<file path="src/rtl/keypad_pkg.sv">
// Shared types and helpers for the 4x4 matrix keypad scanner: FSM states,
// special key codes and the row/column to key-code map.
package keypad_pkg;

   typedef enum logic [1:0] {
      SCAN     = 2'd0,
      DEBOUNCE = 2'd1,
      HELD     = 2'd2
   } state_t;

   localparam logic [3:0] KEY_STAR = 4'hE;
   localparam logic [3:0] KEY_HASH = 4'hF;

   // Keypad legend, row by row: "1 2 3 A", "4 5 6 B", "7 8 9 C", "* 0 # D".
   function automatic logic [3:0] keymap(input logic [1:0] row_idx,
                                         input logic [1:0] col_idx);
      logic [3:0] code;
      code = 4'h0;
      case ({row_idx, col_idx})
         4'h0: code = 4'h1;
         4'h1: code = 4'h2;
         4'h2: code = 4'h3;
         4'h3: code = 4'hA;
         4'h4: code = 4'h4;
         4'h5: code = 4'h5;
         4'h6: code = 4'h6;
         4'h7: code = 4'hB;
         4'h8: code = 4'h7;
         4'h9: code = 4'h8;
         4'hA: code = 4'h9;
         4'hB: code = 4'hC;
         4'hC: code = KEY_STAR;
         4'hD: code = 4'h0;
         4'hE: code = KEY_HASH;
         4'hF: code = 4'hD;
      endcase
      return code;
   endfunction

   // Index of the lowest column pulled low; callers only use it when at
   // least one column is low.
   function automatic logic [1:0] lowest_low(input logic [3:0] col_n);
      logic [1:0] idx;
      idx = 2'd3;
      for (int i = 3; i >= 0; i--) begin
         if (!col_n[i]) idx = 2'(i);
      end
      return idx;
   endfunction

endpackage

</file>
<file path="src/rtl/sync_2ff.sv">
// Two-flop synchronizer for slow asynchronous inputs such as keypad columns.
module sync_2ff #(
   parameter int               WIDTH     = 4,
   parameter logic [WIDTH-1:0] RESET_VAL = '1
) (
   input  logic             clk,
   input  logic             rst,
   input  logic [WIDTH-1:0] d,
   output logic [WIDTH-1:0] q
);

   logic [WIDTH-1:0] r_meta;
   logic [WIDTH-1:0] r_sync;

   // Capture the asynchronous input and let the first stage settle for a cycle.
   always_ff @(posedge clk) begin
      // NOTE: non-blocking assignments so r_sync takes the old r_meta; blocking
      // here would collapse the two stages into one flop.
      if (rst) begin
         r_meta <= RESET_VAL;
         r_sync <= RESET_VAL;
      end else begin
         r_meta <= d;
         r_sync <= r_meta;
      end
   end

   assign q = r_sync;

endmodule

</file>
<file path="src/rtl/keypad_row_scanner.sv">
// 4x4 keypad front end: rotates a one-cold row drive, samples the synchronized
// active-low columns once per row dwell, debounces press and release, and
// emits one key code per press.
// Optional feature: define KEYPAD_REPEAT_EN for auto-repeat while a key is held.
module keypad_row_scanner
   import keypad_pkg::*;
#(
   parameter int SCAN_DIV     = 50000,
   parameter int DEBOUNCE_CNT = 10,
   parameter int REPEAT_CNT   = 300
) (
   input  logic       clk,
   input  logic       rst,
   input  logic [3:0] col,
   output logic [3:0] row,
   output logic [3:0] key_code,
   output logic       key_valid,
   output logic       key_pressed
);

   localparam int DW = (SCAN_DIV > 1) ? $clog2(SCAN_DIV) : 1;
   localparam int CW = $clog2(DEBOUNCE_CNT + 1);
   localparam logic [DW-1:0] DIV_LAST = DW'(SCAN_DIV - 1);
   localparam logic [CW-1:0] DB_MAX   = CW'(DEBOUNCE_CNT);

   if (SCAN_DIV < 2 || DEBOUNCE_CNT < 1 || REPEAT_CNT < 1) begin : g_bad_params
      $error("keypad_row_scanner: SCAN_DIV >= 2, DEBOUNCE_CNT >= 1, REPEAT_CNT >= 1");
   end

   logic [3:0]    w_col_s;
   logic          w_sample;
   logic          w_any_low;
   logic [DW-1:0] r_div;
   state_t        r_state,    w_state_nxt;
   logic [1:0]    r_row_idx,  w_row_idx_nxt;
   logic [1:0]    r_col_idx,  w_col_idx_nxt;
   logic [CW-1:0] r_match,    w_match_nxt;
   logic [CW-1:0] r_release,  w_release_nxt;
   logic [3:0]    r_key_code, w_code_nxt;
   logic          r_key_valid, w_valid_nxt;
   logic          r_key_pressed, w_pressed_nxt;
`ifdef KEYPAD_REPEAT_EN
   localparam int RW = $clog2(REPEAT_CNT + 1);
   localparam logic [RW-1:0] REP_MAX = RW'(REPEAT_CNT);
   logic [RW-1:0] r_repeat, w_repeat_nxt;
`endif

   sync_2ff #(.WIDTH(4), .RESET_VAL(4'hF)) u_col_sync (
      .clk (clk),
      .rst (rst),
      .d   (col),
      .q   (w_col_s)
   );

   assign w_sample  = (r_div == DIV_LAST);
   assign w_any_low = ~&w_col_s;

   // Row dwell timer; free-running so sample points stay evenly spaced in every state.
   always_ff @(posedge clk) begin
      if (rst)           r_div <= '0;
      else if (w_sample) r_div <= '0;
      else               r_div <= r_div + DW'(1);
   end

   // Next-state and output decisions, evaluated only at sample points.
   always_comb begin
      // NOTE: every target gets its hold value first so no path infers a latch.
      w_state_nxt   = r_state;
      w_row_idx_nxt = r_row_idx;
      w_col_idx_nxt = r_col_idx;
      w_match_nxt   = r_match;
      w_release_nxt = r_release;
      w_code_nxt    = r_key_code;
      w_valid_nxt   = 1'b0;
      w_pressed_nxt = r_key_pressed;
`ifdef KEYPAD_REPEAT_EN
      w_repeat_nxt  = r_repeat;
`endif
      if (w_sample) begin
         case (r_state)
            SCAN: begin
               if (w_any_low) begin
                  w_col_idx_nxt = lowest_low(w_col_s);
                  w_match_nxt   = '0;
                  w_state_nxt   = DEBOUNCE;
               end else begin
                  w_row_idx_nxt = r_row_idx + 2'd1;
               end
            end
            DEBOUNCE: begin
               if (!w_col_s[r_col_idx]) begin
                  if (r_match + CW'(1) == DB_MAX) begin
                     w_code_nxt    = keymap(r_row_idx, r_col_idx);
                     w_valid_nxt   = 1'b1;
                     w_pressed_nxt = 1'b1;
                     w_match_nxt   = '0;
                     w_release_nxt = '0;
                     w_state_nxt   = HELD;
`ifdef KEYPAD_REPEAT_EN
                     w_repeat_nxt  = '0;
`endif
                  end else begin
                     w_match_nxt = r_match + CW'(1);
                  end
               end else begin
                  // A bounce abandons this candidate and moves on.
                  w_row_idx_nxt = r_row_idx + 2'd1;
                  w_state_nxt   = SCAN;
               end
            end
            HELD: begin
               if (w_col_s[r_col_idx]) begin
`ifdef KEYPAD_REPEAT_EN
                  w_repeat_nxt = '0;
`endif
                  if (r_release + CW'(1) == DB_MAX) begin
                     w_release_nxt = '0;
                     w_pressed_nxt = 1'b0;
                     w_row_idx_nxt = r_row_idx + 2'd1;
                     w_state_nxt   = SCAN;
                  end else begin
                     w_release_nxt = r_release + CW'(1);
                  end
               end else begin
                  w_release_nxt = '0;
`ifdef KEYPAD_REPEAT_EN
                  if (r_repeat + RW'(1) == REP_MAX) begin
                     w_valid_nxt  = 1'b1;
                     w_repeat_nxt = '0;
                  end else begin
                     w_repeat_nxt = r_repeat + RW'(1);
                  end
`endif
               end
            end
            default: w_state_nxt = SCAN;
         endcase
      end
   end

   // State register; reset discards any key being debounced or held.
   always_ff @(posedge clk) begin
      if (rst) begin
         r_state       <= SCAN;
         r_row_idx     <= 2'd0;
         r_col_idx     <= 2'd0;
         r_match       <= '0;
         r_release     <= '0;
         r_key_code    <= 4'h0;
         r_key_valid   <= 1'b0;
         r_key_pressed <= 1'b0;
`ifdef KEYPAD_REPEAT_EN
         r_repeat      <= '0;
`endif
      end else begin
         r_state       <= w_state_nxt;
         r_row_idx     <= w_row_idx_nxt;
         r_col_idx     <= w_col_idx_nxt;
         r_match       <= w_match_nxt;
         r_release     <= w_release_nxt;
         r_key_code    <= w_code_nxt;
         r_key_valid   <= w_valid_nxt;
         r_key_pressed <= w_pressed_nxt;
`ifdef KEYPAD_REPEAT_EN
         r_repeat      <= w_repeat_nxt;
`endif
      end
   end

   assign row         = ~(4'b0001 << r_row_idx);
   assign key_code    = r_key_code;
   assign key_valid   = r_key_valid;
   assign key_pressed = r_key_pressed;

endmodule

</file>
<file path="config.mk">
export PLATFORM = ihp-sg13g2
export DESIGN_NAME = keypad_row_scanner
export DESIGN_NICKNAME = d
export VERILOG_FILES = /design/src/rtl/keypad_pkg.sv /design/src/rtl/sync_2ff.sv /design/src/rtl/keypad_row_scanner.sv
export SDC_FILE = /design/constraint.sdc
export NUM_CORES = 1
export LEC_CHECK = 0
export BUFFER_PORTS_ARGS = -buffer_cell sg13g2_buf_2
export CORE_ASPECT_RATIO = 0.9
export CORE_MARGIN = 24
export CORE_UTILIZATION = 60
export CTS_CLUSTER_SIZE = 7
export DETAILED_ROUTE_END_ITERATION = 8
export GPL_TIMING_DRIVEN = 0
export PLACE_DENSITY_LB_ADDON = 0.12
export REMOVE_ABC_BUFFERS = 1
export SLEW_MARGIN = 5
export SYNTH_ARGS = -nofsm -noshare
export SYNTH_HDL_FRONTEND = slang
export SYNTH_HIERARCHICAL = 1
export SYNTH_SLANG_ARGS = --single-unit
</file>
<file path="constraint.sdc">
create_clock -name clk -period 2.1 [get_ports clk]
set_input_delay 0.42 -clock clk [delete_from_list [all_inputs] [get_ports clk]]
set_output_delay 0.42 -clock clk [all_outputs]
set_load 0.005 [all_outputs]
</file>
<file path="ihp-sg13g2_excerpts/config.mk">
# Some lines of ihp-sg13g2/config.mk
# A value set with ?= is a default, which the design's own settings replace.
export DONT_USE_CELLS += \
sg13g2_lgcp_1 \
sg13g2_sighold \
sg13g2_slgcp_1 \
sg13g2_dfrbp_2
export CORE_MARGIN ?= 17.5
export PLACE_DENSITY ?= 0.65
export MIN_ROUTING_LAYER    ?= Metal2
export MAX_ROUTING_LAYER    ?= Metal5
</file>
<file path="ihp-sg13g2_excerpts/tech.lef">
# Some lines of ihp-sg13g2/lef/sg13g2_tech.lef
LAYER Metal1
  TYPE ROUTING ;
  DIRECTION HORIZONTAL ;
  PITCH 0.42 ;
  WIDTH 0.16 ;
END Metal1
LAYER Metal2
  TYPE ROUTING ;
  DIRECTION VERTICAL ;
  PITCH 0.48 ;
  WIDTH 0.20 ;
END Metal2
LAYER Metal3
  TYPE ROUTING ;
  DIRECTION HORIZONTAL ;
  PITCH 0.42 ;
  WIDTH 0.20 ;
END Metal3
LAYER Metal4
  TYPE ROUTING ;
  DIRECTION VERTICAL ;
  PITCH 0.48 ;
  WIDTH 0.20 ;
END Metal4
LAYER Metal5
  TYPE ROUTING ;
  DIRECTION HORIZONTAL ;
  PITCH 0.42 ;
  WIDTH 0.20 ;
END Metal5
# Some lines of ihp-sg13g2/lef/sg13g2_stdcell.lef
SITE CoreSite
  CLASS CORE ;
  SIZE 0.48 BY 3.78 ;
END CoreSite
</file>
<file path="ihp-sg13g2_excerpts/setRC.tcl">
# Some lines of ihp-sg13g2/setRC.tcl
# kohm/um and pF/um, for estimates until the routed wires are extracted.
set_layer_rc -layer Metal2 -resistance 2.53519E-03 -capacitance 1.69121E-04
set_layer_rc -layer Metal3 -resistance 1.54329E-03 -capacitance 1.82832E-04
set_layer_rc -layer Metal4 -resistance 6.31424E-04 -capacitance 1.66454E-04
set_layer_rc -layer Metal5 -resistance 6.84051E-04 -capacitance 8.57431E-05
set_wire_rc -signal -resistance 2.07259E-03 -capacitance 1.73072E-04
set_wire_rc -clock -resistance 2.48603E-03 -capacitance 1.44812E-04
</file>
<file path="ihp-sg13g2_excerpts/cells.lib">
/* Excerpt of the cell library that the flow read, with its values unchanged. Cells: for some kinds
   of gate, the type with the most instances after synthesis of run 1. Some cells of the worst setup
   path after layout of run 1 are included. Some of that path's arcs have their delay table, with
   only the index points near the path's slews and loads. Everything else is left out. */
/* ihp-sg13g2/lib/sg13g2_stdcell_typ_1p20V_25C.lib */
library (sg13g2_stdcell_typ_1p20V_25C) {
  delay_model : table_lookup;
  capacitive_load_unit (1,pf);
  leakage_power_unit : "1pW";
  time_unit : "1ns";
  voltage_unit : "1V";
  input_threshold_pct_fall : 50;
  input_threshold_pct_rise : 50;
  nom_temperature : 25;
  nom_voltage : 1.2;
  output_threshold_pct_fall : 50;
  output_threshold_pct_rise : 50;
  slew_lower_threshold_pct_fall : 20;
  slew_lower_threshold_pct_rise : 20;
  slew_upper_threshold_pct_fall : 80;
  slew_upper_threshold_pct_rise : 80;
  operating_conditions (sg13g2_stdcell_typ_1p20V_25C) {
    process : 1;
    temperature : 25;
    voltage : 1.2;
  }
  lu_table_template (TIMING_DELAY_7x7ds1) {
    variable_1 : input_net_transition;
    variable_2 : total_output_net_capacitance;
  }
  cell (sg13g2_a21oi_1) {
    area : 9.072;
    cell_leakage_power : 114.477;
    pin (Y) {
      direction : "output";
      function : "!((A1*A2)+B1)";
      timing () {
        related_pin : "A2";
        timing_sense : negative_unate;
        timing_type : combinational;
        cell_rise (TIMING_DELAY_7x7ds1) {
          index_1 ("0.0186, 0.0966, 0.174");
          index_2 ("0.001, 0.0234, 0.039");
          values ( \
            "0.0549455, 0.186451, 0.276798", \
            "0.0831245, 0.219637, 0.310125", \
            "0.100136, 0.247476, 0.338835" \
          );
        }
      }
    }
    pin (A1) {
      direction : "input";
      capacitance : 0.00301392;
      rise_capacitance : 0.00298592;
      fall_capacitance : 0.00304192;
    }
    pin (A2) {
      direction : "input";
      capacitance : 0.00304949;
      rise_capacitance : 0.00309582;
      fall_capacitance : 0.00300316;
    }
    pin (B1) {
      direction : "input";
      capacitance : 0.00287829;
      rise_capacitance : 0.0029488;
      fall_capacitance : 0.00280779;
    }
  }
  cell (sg13g2_buf_1) {
    area : 7.2576;
    pin (X) {
      direction : "output";
      function : "A";
      timing () {
        related_pin : "A";
        timing_sense : positive_unate;
        timing_type : combinational;
        cell_rise (TIMING_DELAY_7x7ds1) {
          index_1 ("0.0186, 0.0966");
          index_2 ("0.0234, 0.039, 0.0648, 0.108");
          values ( \
            "0.115315, 0.158891, 0.230819, 0.350969", \
            "0.149228, 0.192875, 0.26469, 0.385024" \
          );
        }
      }
    }
    pin (A) {
      direction : "input";
      capacitance : 0.00226339;
      rise_capacitance : 0.00229273;
      fall_capacitance : 0.00223405;
    }
  }
  cell (sg13g2_dfrbpq_1) {
    area : 48.9888;
    cell_leakage_power : 510.516;
    pin (Q) {
      direction : "output";
      function : "IQ";
      timing () {
        related_pin : "CLK";
        timing_sense : non_unate;
        timing_type : rising_edge;
        cell_rise (TIMING_DELAY_7x7ds1) {
          index_1 ("0.0186, 0.0966");
          index_2 ("0.001, 0.0234");
          values ( \
            "0.156312, 0.221556", \
            "0.193883, 0.259702" \
          );
        }
      }
    }
    pin (CLK) {
      direction : "input";
      capacitance : 0.00276968;
      rise_capacitance : 0.00296935;
      fall_capacitance : 0.00253673;
    }
    pin (D) {
      direction : "input";
      capacitance : 0.00141962;
      rise_capacitance : 0.00140953;
      fall_capacitance : 0.00142972;
    }
    pin (RESET_B) {
      direction : "input";
      capacitance : 0.00508666;
      rise_capacitance : 0.00509659;
      fall_capacitance : 0.00507838;
    }
    ff (IQ,IQN) {
      clear : "RESET_B'";
      clocked_on : "CLK";
      next_state : "D";
    }
  }
  cell (sg13g2_nand4_1) {
    area : 10.8864;
    pin (Y) {
      direction : "output";
      function : "!(A*B*C*D)";
      timing () {
        related_pin : "A";
        timing_sense : negative_unate;
        timing_type : combinational;
        cell_fall (TIMING_DELAY_7x7ds1) {
          index_1 ("0.0186, 0.0966, 0.174");
          index_2 ("0.001, 0.0234, 0.039");
          values ( \
            "0.0571422, 0.23621, 0.358715", \
            "0.0832838, 0.269501, 0.392465", \
            "0.101703, 0.302745, 0.426483" \
          );
        }
      }
    }
    pin (A) {
      direction : "input";
      capacitance : 0.00287103;
      rise_capacitance : 0.00290247;
      fall_capacitance : 0.00283958;
    }
    pin (B) {
      direction : "input";
      capacitance : 0.00301034;
      rise_capacitance : 0.00310698;
      fall_capacitance : 0.00291369;
    }
    pin (C) {
      direction : "input";
      capacitance : 0.00302907;
      rise_capacitance : 0.00313842;
      fall_capacitance : 0.00291972;
    }
    pin (D) {
      direction : "input";
      capacitance : 0.00299934;
      rise_capacitance : 0.00312127;
      fall_capacitance : 0.00287742;
    }
  }
  cell (sg13g2_nor2_1) {
    area : 7.2576;
    cell_leakage_power : 82.9235;
    pin (Y) {
      direction : "output";
      function : "!(A+B)";
    }
    pin (A) {
      direction : "input";
      capacitance : 0.00304068;
      rise_capacitance : 0.00301218;
      fall_capacitance : 0.00306918;
    }
    pin (B) {
      direction : "input";
      capacitance : 0.00291906;
      rise_capacitance : 0.00299277;
      fall_capacitance : 0.00284534;
    }
  }
  cell (sg13g2_nor2b_2) {
    area : 12.7008;
    pin (Y) {
      direction : "output";
      function : "!(A+!B_N)";
      timing () {
        related_pin : "A";
        timing_sense : negative_unate;
        timing_type : combinational;
        cell_rise (TIMING_DELAY_7x7ds1) {
          index_1 ("0.0966, 0.174, 0.3294");
          index_2 ("0.001, 0.0468");
          values ( \
            "0.0513053, 0.202243", \
            "0.0617032, 0.235822", \
            "0.0761514, 0.293664" \
          );
        }
      }
    }
    pin (A) {
      direction : "input";
      capacitance : 0.00567165;
      rise_capacitance : 0.00582798;
      fall_capacitance : 0.00551533;
    }
    pin (B_N) {
      direction : "input";
      capacitance : 0.00268047;
      rise_capacitance : 0.00272502;
      fall_capacitance : 0.00263592;
    }
  }
  cell (sg13g2_o21ai_1) {
    area : 9.072;
    cell_leakage_power : 126.64;
    pin (Y) {
      direction : "output";
      function : "!((A1+A2)*B1)";
    }
    pin (A1) {
      direction : "input";
      capacitance : 0.00337155;
      rise_capacitance : 0.00346418;
      fall_capacitance : 0.00327892;
    }
    pin (A2) {
      direction : "input";
      capacitance : 0.0033406;
      rise_capacitance : 0.00352754;
      fall_capacitance : 0.00315366;
    }
    pin (B1) {
      direction : "input";
      capacitance : 0.00320963;
      rise_capacitance : 0.00329962;
      fall_capacitance : 0.00311964;
    }
  }
  cell (sg13g2_or2_2) {
    area : 10.8864;
    pin (X) {
      direction : "output";
      function : "(A+B)";
      timing () {
        related_pin : "B";
        timing_sense : positive_unate;
        timing_type : combinational;
        cell_fall (TIMING_DELAY_7x7ds1) {
          index_1 ("0.3294, 0.6408, 1.263");
          index_2 ("0.001, 0.0468");
          values ( \
            "0.219867, 0.303475", \
            "0.281916, 0.373075", \
            "0.362226, 0.467193" \
          );
        }
      }
    }
    pin (A) {
      direction : "input";
      capacitance : 0.00245609;
      rise_capacitance : 0.00244437;
      fall_capacitance : 0.00246782;
    }
    pin (B) {
      direction : "input";
      capacitance : 0.00228363;
      rise_capacitance : 0.00233603;
      fall_capacitance : 0.00223122;
    }
  }
}
</file>
# Cells and area after synthesis of run 1, for the excerpt's cell types

Cells by type:

| cell             | number | total area (um^2) |
|---|---|---|
| dfrbpq_1         | 44     | 2155.5 |
| nor2_1           | 23     | 166.9 |
| o21ai_1          | 22     | 199.6 |
| a21oi_1          | 17     | 154.2 |
| nand4_1          | 16     | 174.2 |
| buf_1            | 3      | 21.8 |
| nor2b_2          | 1      | 12.7 |
| or2_2            | 1      | 10.9 |
| other types (28) | 133    | 1447.7 |
| total            | 260    | 4343.5 |

# Worst setup path after layout of run 1, arc by arc

Loads are pin plus wire capacitance. Wire resistance can move a delay away from a plain table lookup.

Path type: reg2reg
Launch clock arrival: 0.2286 ns

Arc by arc:

| cell     | arc      | edge in and out | input wire delay (ns) | input slew (ns) | fanout | load capacitance (pF) | arc delay (ns) |
|---|---|---|---|---|---|---|---|
| dfrbpq_1 | CLK to Q | rise to rise    | 0.0000                | 0.0423          | 3      | 0.0196                | 0.2217 |
| buf_1    | A to X   | rise to rise    | 0.0002                | 0.0870          | 8      | 0.0456                | 0.2067 |
| mux4_1   | S0 to X  | rise to fall    | 0.0001                | 0.1903          | 8      | 0.0379                | 0.3810 |
| nor2b_2  | A to Y   | fall to rise    | 0.0005                | 0.1413          | 2      | 0.0095                | 0.0877 |
| buf_1    | A to X   | rise to rise    | 0.0001                | 0.0740          | 8      | 0.0370                | 0.1772 |
| nand4_1  | A to Y   | rise to fall    | 0.0005                | 0.1563          | 7      | 0.0344                | 0.3819 |
| or2_2    | B to X   | fall to fall    | 0.0001                | 0.3981          | 1      | 0.0039                | 0.2390 |
| a21oi_1  | A2 to Y  | fall to rise    | 0.0000                | 0.0483          | 1      | 0.0026                | 0.0750 |

Data arrival time: 2.0005 ns
Data required time: 2.2080 ns
Slack: 0.2076 ns

==> run metrics, run 1 <==
Post-Syn Instances=260; hold_buf cts=0; P_sw=0.000216 W; first-pass GRT wire length=10.7 mm; slowest stage cell, crit path=mux4_1; DR WL/cell=19.7 um; TritonRoute pass-1 iters=4; max-fanout violation count=0; Max Root-Sink Buffers=2; core area=6750 um^2; I/O pin cnt=16; TritonCTS clock tree=done; layout cell share with drive strength beyond 1=9.01%; Rel. slew slack=82.9%; number of cell rows=20; Reg power frac=74.5%; Clock Sinks=44; Data arrival, critical path=2.00 ns; hold slack final=0.282 ns; RSZ-0062 raised after global routing=false; hold crit path type=flop to flop; f_max=528 MHz; Final setup viols=0; DRT antenna net count=0; Fin Clk Skew=0.00699 ns; Initial DRC Count=126; Die Width=138 um; Sw Ratio=14.2%; maximum VDD drop=3810 uV; Place WS=0.251 ns; crit path kind=flop to flop; final worst setup slack=0.208 ns; WP buf/inv=2; Post-DP Area=4710 um^2; Worst setup SP type=flop; Placed Cells=320; Final Cycle Share=90.1%; register area share after synthesis=49.6%; Vias=1928; All-Layer GR Usage=5.41%; Clock power frac=22.8%; WL Metal3=2.90 mm; crit path capture type=flop; Final GP Congestion=0.500; Unique masters post-synth=36; Filler cells=350; final net count=337; vias per inst=5.79; combinational share of power=2.7%; Area Overhead vs Synth=12.0%; Max Cap Violations=0; crit path cell chain=buf_1 -> mux4_1 -> nor2b_2 -> buf_1 -> nand4_1 -> or2_2 -> a21oi_1; main area contributors after synthesis=dfrbpq_1 50%, o21ai_1 4.6%, nand4_1 4.0%, nor2_1 3.8%, a21oi_1 3.6%; Hold Vio Cnt, Final=0; Req. time, crit path=2.21 ns; CP top delay family=simple AND/OR/NAND/NOR gates; total global routing overflow=0; Tmin final=1.89 ns; Die Y=129 um; mapped cell area=4340 um^2; Pint=0.00131 W; WL Metal2=3.39 mm; drt drc=0; initial antenna violation count=0; Max Transition Viols Final=0; highest routed layer=Metal5; area leader, netlist=dfrbpq_1; clock root cell=buf_4; critical path's largest stage delay=0.38 ns; dpl hpwl=4.96 mm; Die Area=17700 um^2; IO buf count=15; Seq cells post-synth=44; CTS buffer count=9; largest net degree at the start of global routing=9; Post-CTS Setup Inserts=0; status=completed; Finished Layout Cells=333; area share of the largest cell type after synthesis=49.6%; Metal4 wire len=266 um; vias in the first global route=1910; power density over cell area=313 nW/um^2; # diodes=0; clock-pin slew on the worst setup and hold paths=0.05 ns; Synth Area per Inst=16.7 um^2; Tapcells=0; Finished Cell Area=4870 um^2; Slew @ Worst Pin=0.430 ns; Detailed Route WL=6.57 mm; Clk Latency, worst-skew pair=0.23 ns; Static Leak=131 nW; H-tree Lvls=3; worst-path maximum fanout=8; Syn. warnings=4; CP most frequent cell=buf_1; CTS-repair resized insts=0; post-route setup TNS=0 ns; initial core utilization=64.4%
-- power by group through the flow --
stage / clock network [W] / logic, W / registers, W
2_1_floorplan: 0 / 0.0000246 / 0.00115
3_3_place_gp: 0 / 0.0000359 / 0.00115
3_5_place_dp: 0 / 0.0000396 / 0.00115
4_1_cts: 0.000363 / 0.0000398 / 0.00113
5_1_grt: 0.000394 / 0.0000471 / 0.00113
6_report: 0.000347 / 0.0000410 / 0.00113
-- worst reg2reg max path, delay by kind of cell, from the launching register on --
family	cells	stage delay [ns]
AO/OA/AOI/OAI	1	0.08
buffers and inverters	2	0.39
multiplexers	1	0.38
AND/OR/NAND/NOR	3	0.71
flip-flops	1	0.22
-- registers in the layout, indices dropped and copies added (netlist names) --
signal,cells
r_match,4
r_row_idx,2
key_valid,1
key_code,4
r_div,16
u_col_sync/q,4
r_state,2
r_release,4
r_col_idx,2
u_col_sync/r_meta,4
key_pressed,1
-- logic make-up (layout without fill, tap and decap cells) --
kind of cell,count (synthesis),after routing,share of synthesized area [%]
simple gates,124,124,26.8
compound gates,49,49,11.0
flops,44,44,49.6
buf+inv,23,54,5.60
xor+xnor,16,16,5.35
other cells,2,44,0.334
mux,2,2,1.34
-- layout make-up --
cell class | instances | area (um^2) | area share [%]
flip-flops and latches | 44 | 2160 | 44.3
multi-input cells | 191 | 1930 | 39.7
tie cells | 44 | 319 | 6.56
repair buffers | 32 | 259 | 5.33
clock buffers | 9 | 131 | 2.68
inverters | 9 | 49.0 | 1.01
clock inverters | 4 | 21.8 | 0.447
-- metrics by stage --
stage / total power (W) / util [%]
floorplan: 0.00117 / -
global placement: 0.00118 / 68.0
detailed placement: 0.00119 / 69.8
CTS: 0.00154 / 72.1
global route: 0.00157 / 72.1
finish: 0.00152 / 72.1
-- synth_stat cells, drive strengths merged --
master / number
buf: 14
nor2: 23
a221oi: 3
or2: 12
or4: 1
nand2: 16
o21ai: 22
dfrbpq: 44
nor3: 7
mux4: 1
xnor2: 9
and4: 4
inv: 9
and3: 2
nand3b: 1
tiehi: 2
mux2: 1
a21oi: 17
a21o: 2
nor2b: 8
or3: 2
nand2b: 8
nand4: 16
nor4: 3
nand3: 13
a22oi: 5
and2: 8
xor2: 7
-- final timing paths --
path	startpoint	end	slack, ns	cells past startpoint
worst max-delay path	r_col_idx[0]	r_match[0]	0.21	7
worst min-delay path	u_col_sync/r_meta[1]	u_col_sync/q[1]	0.28	1
worst max register to register	r_col_idx[0]	r_match[0]	0.21	7
worst min register to register	u_col_sync/r_meta[1]	u_col_sync/q[1]	0.28	1
-- per-layer routing --
metal / track usage [%] / vias to the layer above
Metal1: - / 1044
Metal5: 0 / -
Metal3: 8.38 / 48
Metal4: 0.162 / 2
Metal2: 13.9 / 834
-- layout by cell type (no fill, tap or decap), drive strengths merged, types with 4 or more instances in the layout --
| cell | count |
|---|---|
| dfrbpq | 44 |
| tiehi | 44 |
| buf | 41 |
| nor2 | 23 |
| o21ai | 22 |
| a21oi | 17 |
| nand2 | 16 |
| nand4 | 16 |
| inv | 13 |
| nand3 | 13 |
| or2 | 12 |
| xnor2 | 9 |
| nand2b | 8 |
| and2 | 8 |
| nor2b | 8 |
| nor3 | 7 |
| xor2 | 7 |
| a22oi | 5 |
| and4 | 4 |
Note: power is estimated with default switching activity, not from simulation.
==> inputs of run 2 (changes only) <==
--- a/config.mk
+++ b/config.mk
@@ -13,6 +13,7 @@
 export DETAILED_ROUTE_END_ITERATION = 8
 export GPL_TIMING_DRIVEN = 0
 export PLACE_DENSITY_LB_ADDON = 0.12
+export RECOVER_POWER = 50
 export REMOVE_ABC_BUFFERS = 1
 export SLEW_MARGIN = 5
 export SYNTH_ARGS = -nofsm -noshare
==> run 2 against run 1 <==
Wire length shrank 0.20%. Utilization shrank 0.46 points. Highest routed layer unchanged. Hold slack lost 0.00051 ns. Sequential power is essentially flat. Critical path depth is the same. Clock skew is essentially flat. Global-route usage is the same. Critical path type unchanged. Largest power group unchanged. Register-to-register slack gained 0.04 ns. Via count grew 0.41%.
==> run metrics, run 2 (same netlist as run 1, synthesis figures left out) <==
crit path kind=flop to flop; Die Y=129 um; Pint=0.00131 W; Die Width=138 um; Static Leak=132 nW; crit path from=r_col_idx[0]; I/O pin cnt=16; vias in the first global route=1910; initial antenna violation count=0; RSZ-0062 raised after global routing=false; layout cell share with drive strength beyond 1=5.41%; Initial DRC Count=131; TritonRoute pass-1 iters=4; worst-path maximum fanout=8; Tapcells=0; max-fanout violation count=0; status=completed; DR WL/cell=19.7 um; Final setup viols=0; CP Capture Point=r_match[0]; maximum VDD drop=2620 uV; Max Cap Violations=0; Reg power frac=74.5%; Reg2Reg Setup Slack=0.25 ns; power density over cell area=315 nW/um^2; hold crit path type=flop to flop; f_max=540 MHz; drt drc=0; All-Layer GR Usage=5.41%; Vias=1936; crit path capture type=flop; Detailed Route WL=6.56 mm; CTS buffer count=9; Die Area=17700 um^2; Tmin final=1.85 ns; Post-CTS Setup Inserts=0; Area Overhead vs Synth=11.3%; Sw Ratio=14.2%; Largest Register=r_div; hold slack final=0.282 ns; Req. time, crit path=2.21 ns; Reg2Reg Capture Point=r_match[0]; final net count=337; P_sw=0.000217 W; Max Transition Viols Final=0; Data arrival, critical path=1.96 ns; Metal4 wire len=185 um; most frequent cells in the layout=44 x dfrbpq_1, 44 x tiehi, 28 x buf_1, 23 x nor2_1, 22 x o21ai_1; combinational share of power=2.7%; post-route setup TNS=0 ns; Worst setup SP type=flop; clock root cell=buf_4; DRT antenna net count=0; total global routing overflow=0; # diodes=0; WL Metal2=3.43 mm; H-tree Lvls=3; TritonCTS clock tree=done; Rel. slew slack=82.9%; Clk Latency, worst-skew pair=0.23 ns; hold_buf cts=0; worst r2r path cells=7; CTS-repair resized insts=0; vias per inst=5.81; IO buf count=15; Final Cycle Share=88.2%; Clock Sinks=44; Clock power frac=22.8%; dpl hpwl=4.96 mm; Slew @ Worst Pin=0.430 ns; Reg-to-Reg Start=r_col_idx[0]; max reg flops=16; first-pass GRT wire length=10.7 mm; WL Metal3=2.93 mm; Fin Clk Skew=0.00725 ns; Hold Vio Cnt, Final=0; initial core utilization=64.4%; Filler cells=351; highest routed layer=Metal5; core area=6750 um^2; Final GP Congestion=0.500; clock-pin slew on the worst setup and hold paths=0.05 ns; Max Root-Sink Buffers=2; number of cell rows=20; largest net degree at the start of global routing=9
-- run 2: worst min-delay path by stage --
stage | start | endpoint | slack [ns] | cells past startpoint
after global placement | u_col_sync/r_meta[1] | u_col_sync/q[1] | 0.27 | 1
final | u_col_sync/r_meta[1] | u_col_sync/q[1] | 0.28 | 1
after global routing | u_col_sync/r_meta[3] | u_col_sync/q[3] | 0.29 | 1
after CTS | u_col_sync/r_meta[1] | u_col_sync/q[1] | 0.28 | 1
after floorplan | u_col_sync/r_meta[0] | u_col_sync/q[0] | 0.27 | 1
after detailed placement | u_col_sync/r_meta[1] | u_col_sync/q[1] | 0.27 | 1
-- run 2: area by class of cell --
type                            instances  area (um^2)  share of cell area [%]
Clock buffer                            9          131                    2.70
Clock inverter                          4         21.8                   0.450
Inverter                                9         49.0                    1.01
Multi-Input combinational cell        191         1920                    39.7
Sequential cell                        44         2160                    44.6
Tie cell                               44          319                    6.60
Timing Repair Buffer                   32          240                    4.95
-- run 2: metrics by stage --
| stage | cell area, um^2 | power (W) | worst slack, ns | utilization [%] | instances |
|---|---|---|---|---|---|
| after global routing | 4840 | 0.00157 | 0.105 | 71.6 | 333 |
| final | 4840 | 0.00152 | 0.248 | 71.6 | 333 |
| after floorplan | 4450 | 0.00117 | 0.694 | - | 288 |
| after CTS | 4870 | 0.00154 | 0.231 | 72.1 | 333 |
| after detailed placement | 4710 | 0.00119 | 0.251 | 69.8 | 320 |
| after global placement | 4590 | 0.00118 | 0.392 | 68.0 | 303 |
-- run 2: power groups by stage --
stage	Sequential [W]	Combinational, W	Clock [W]
5_1_grt	0.00113	0.0000469	0.000394
3_3_place_gp	0.00115	0.0000359	0
4_1_cts	0.00113	0.0000398	0.000363
3_5_place_dp	0.00115	0.0000396	0
2_1_floorplan	0.00115	0.0000246	0
6_report	0.00113	0.0000409	0.000348
-- run 2: critical path: stages (launching register included) --
cell      delay [ns]
dfrbpq_1        0.22
buf_1           0.21
mux4_1          0.38
nor2b_2         0.09
buf_1           0.18
nand4_1         0.35
or2_2           0.23
a21oi_1         0.07
-- run 2: per-layer routing --
| layer | track usage (%) | vias to the layer above |
|---|---|---|
| Metal5 | 0 | - |
| Metal4 | 0.162 | 4 |
| Metal3 | 8.38 | 45 |
| Metal2 | 13.9 | 843 |
| Metal1 | - | 1044 |
==> inputs of run 3 (changes only) <==
--- a/config.mk
+++ b/config.mk
@@ -8,7 +8,7 @@
 export BUFFER_PORTS_ARGS = -buffer_cell sg13g2_buf_2
 export CORE_ASPECT_RATIO = 0.9
 export CORE_MARGIN = 24
-export CORE_UTILIZATION = 60
+export CORE_UTILIZATION = 54
 export CTS_CLUSTER_SIZE = 7
 export DETAILED_ROUTE_END_ITERATION = 8
 export GPL_TIMING_DRIVEN = 0
==> constraint.sdc (replaced) <==
create_clock -name clk -period 1.5 [get_ports clk]
set_input_delay 0.3 -clock clk [delete_from_list [all_inputs] [get_ports clk]]
set_output_delay 0.3 -clock clk [all_outputs]
set_load 0.005 [all_outputs]
==> run 3 against run 2 <==
Combinational power up 45%. Critical path type unchanged. Clock-buffer cell count is the same. Final cell count up 0.90%. Hold slack lost 0.047 ns. Global-route usage fell by 0.14 points.
==> run metrics, run 3 (same netlist as run 1, synthesis figures left out) <==
clock-pin slew on the worst setup and hold paths=0.05 ns; multi-input logic area=1940 um^2; hold slack final=0.234 ns; Reg2Reg Setup Slack=0.07 ns; status=completed; Clock power frac=22.8%; Slew @ Worst Pin=0.449 ns; TritonRoute pass-1 iters=4; Reg-to-Reg Start=r_col_idx[0]; # diodes=0; Final GP Congestion=0.465; Rel. slew slack=82.1%; Vias=1954; Metal4 wire len=145 um; TritonCTS clock tree=done; hold_buf cts=0; Reg power frac=74.4%; slowest stage cell, crit path=mux4_1; worst r2r path cells=8; Reg2Reg Capture Point=key_code[2]; IO buf count=15; number of cell rows=21; WL Metal2=3.75 mm; Worst setup SP type=flop; Filler cells=407; Critical Path Stages=8; WP buf/inv=3; Area Overhead vs Synth=13.1%; crit path cell chain=buf_4 -> mux4_1 -> nor2b_2 -> buf_4 -> nand4_1 -> buf_4 -> or3_1 -> a21oi_1; Die Y=133 um; Data arrival, critical path=1.53 ns; Die Area=19000 um^2; Finished Cell Area=4910 um^2; f_max=699 MHz; Final Cycle Share=95.4%; power density over cell area=434 nW/um^2; Max Cap Violations=0; first-pass GRT wire length=11.4 mm; Max Root-Sink Buffers=2; vias in the first global route=1920; Clk Latency, worst-skew pair=0.24 ns; WL Metal3=3.06 mm; crit path capture type=flop; Register Area=2160 um^2; CP Capture Point=key_code[2]; DRT antenna net count=0; CTS buffer count=9; Final setup viols=0; Fin Clk Skew=0.0113 ns; I/O pin cnt=16; Detailed Route WL=6.96 mm; initial antenna violation count=0; CP most frequent cell=buf_4; crit path from=r_col_idx[0]; Die Width=143 um; combinational share of power=2.8%; Clock Sinks=44; layout cell share with drive strength beyond 1=9.52%; Post-DP Area=4710 um^2; total global routing overflow=0; initial core utilization=58.2%; Tmin final=1.43 ns; Req. time, crit path=1.60 ns; RSZ-0062 raised after global routing=true; hold crit path type=input port to flop; max-fanout violation count=0; vias per inst=5.82; final net count=340; Static Leak=172 nW; All-Layer GR Usage=5.27%; crit path kind=flop to flop; max reg flops=16; largest net degree at the start of global routing=9; P_sw=0.000304 W; clock root cell=buf_4; dpl hpwl=5.33 mm; worst-path maximum fanout=8; H-tree Lvls=3; most frequent cells in the layout=44 x dfrbpq_1, 44 x tiehi, 23 x nor2_1, 22 x o21ai_1, 21 x buf_1; DR WL/cell=20.7 um; maximum VDD drop=3640 uV; Largest Register=r_div; Tot Pwr=0.00213 W; drt drc=0; Sw Ratio=14.3%; CP top delay family=buffers and inverters; Max Transition Viols Final=0; Hold Vio Cnt, Final=0; Pint=0.00183 W; critical path's largest stage delay=0.26 ns; core area=7470 um^2; Initial DRC Count=108; Tapcells=0
[run 3: cell types whose count changed in the layout (fill, tap and decap cells not counted), sizes merged]
cell,change
buf,+3
[run 3: power groups by stage]
stage	combinational [W]	sequential, W	clock [W]
after floorplan	0.0000344	0.00160	0
after CTS	0.0000569	0.00159	0.000503
after detailed placement	0.0000559	0.00161	0
final	0.0000593	0.00159	0.000487
after global placement	0.0000506	0.00161	0
after global routing	0.0000680	0.00159	0.000545
[run 3: layout make-up]
class                   instances  share of cell area, %
repair buffers                 35                   6.13
tie cells                      44                   6.50
clock inverters                 4                  0.443
inverters                       9                  0.997
flip-flops and latches         44                   43.9
clock buffers                   9                   2.66
multi-input cells             191                   39.4
[run 3: stage by stage]
step | TNS (ns) | utilization (%) | setup slack [ns] | cells
finish | 0 | 65.8 | 0.0690 | 336
global route | -0.0190 | 65.8 | -0.0190 | 336
CTS | 0 | 65.7 | 0.0198 | 336
global placement | -2.13 | 61.5 | -0.217 | 303
detailed placement | -2.12 | 63.1 | -0.364 | 320
floorplan | 0 | - | 0.0940 | 288
[run 3: worst reg2reg max path: cells and delay by family (launching register included)]
family / cells / stage delay, ns
AOI/OAI and AO/OA: 1 / 0.08
buffers and inverters: 3 / 0.40
DFF: 1 / 0.23
muxes: 1 / 0.26
and+or+nand+nor: 3 / 0.33
[run 3: what timing repair did]
| action | CTS | global route |
|---|---|---|
| pin swaps | 1 | 2 |
| setup endpoints to repair | 14 | 18 |
| gates resized for setup | 5 | 8 |
| setup buffers | 3 | 0 |
| gates cloned | 0 | 0 |
[run 3: worst min path at each step]
stage / cells after the start / end / from
finish: 2 / u_col_sync/r_meta[0] / col[0]
floorplan: 1 / u_col_sync/q[0] / u_col_sync/r_meta[0]
global route: 2 / u_col_sync/r_meta[0] / col[0]
detailed placement: 1 / u_col_sync/q[2] / u_col_sync/r_meta[2]
CTS: 2 / u_col_sync/r_meta[0] / col[0]
global placement: 1 / u_col_sync/q[3] / u_col_sync/r_meta[3]
[run 3: layer usage]
layer | part of all wire (%) | track usage (%)
Metal2 | 54 | 13.0
Metal3 | 44 | 8.45
Metal4 | 2.1 | 0.0968
Metal5 | 0.10 | 0
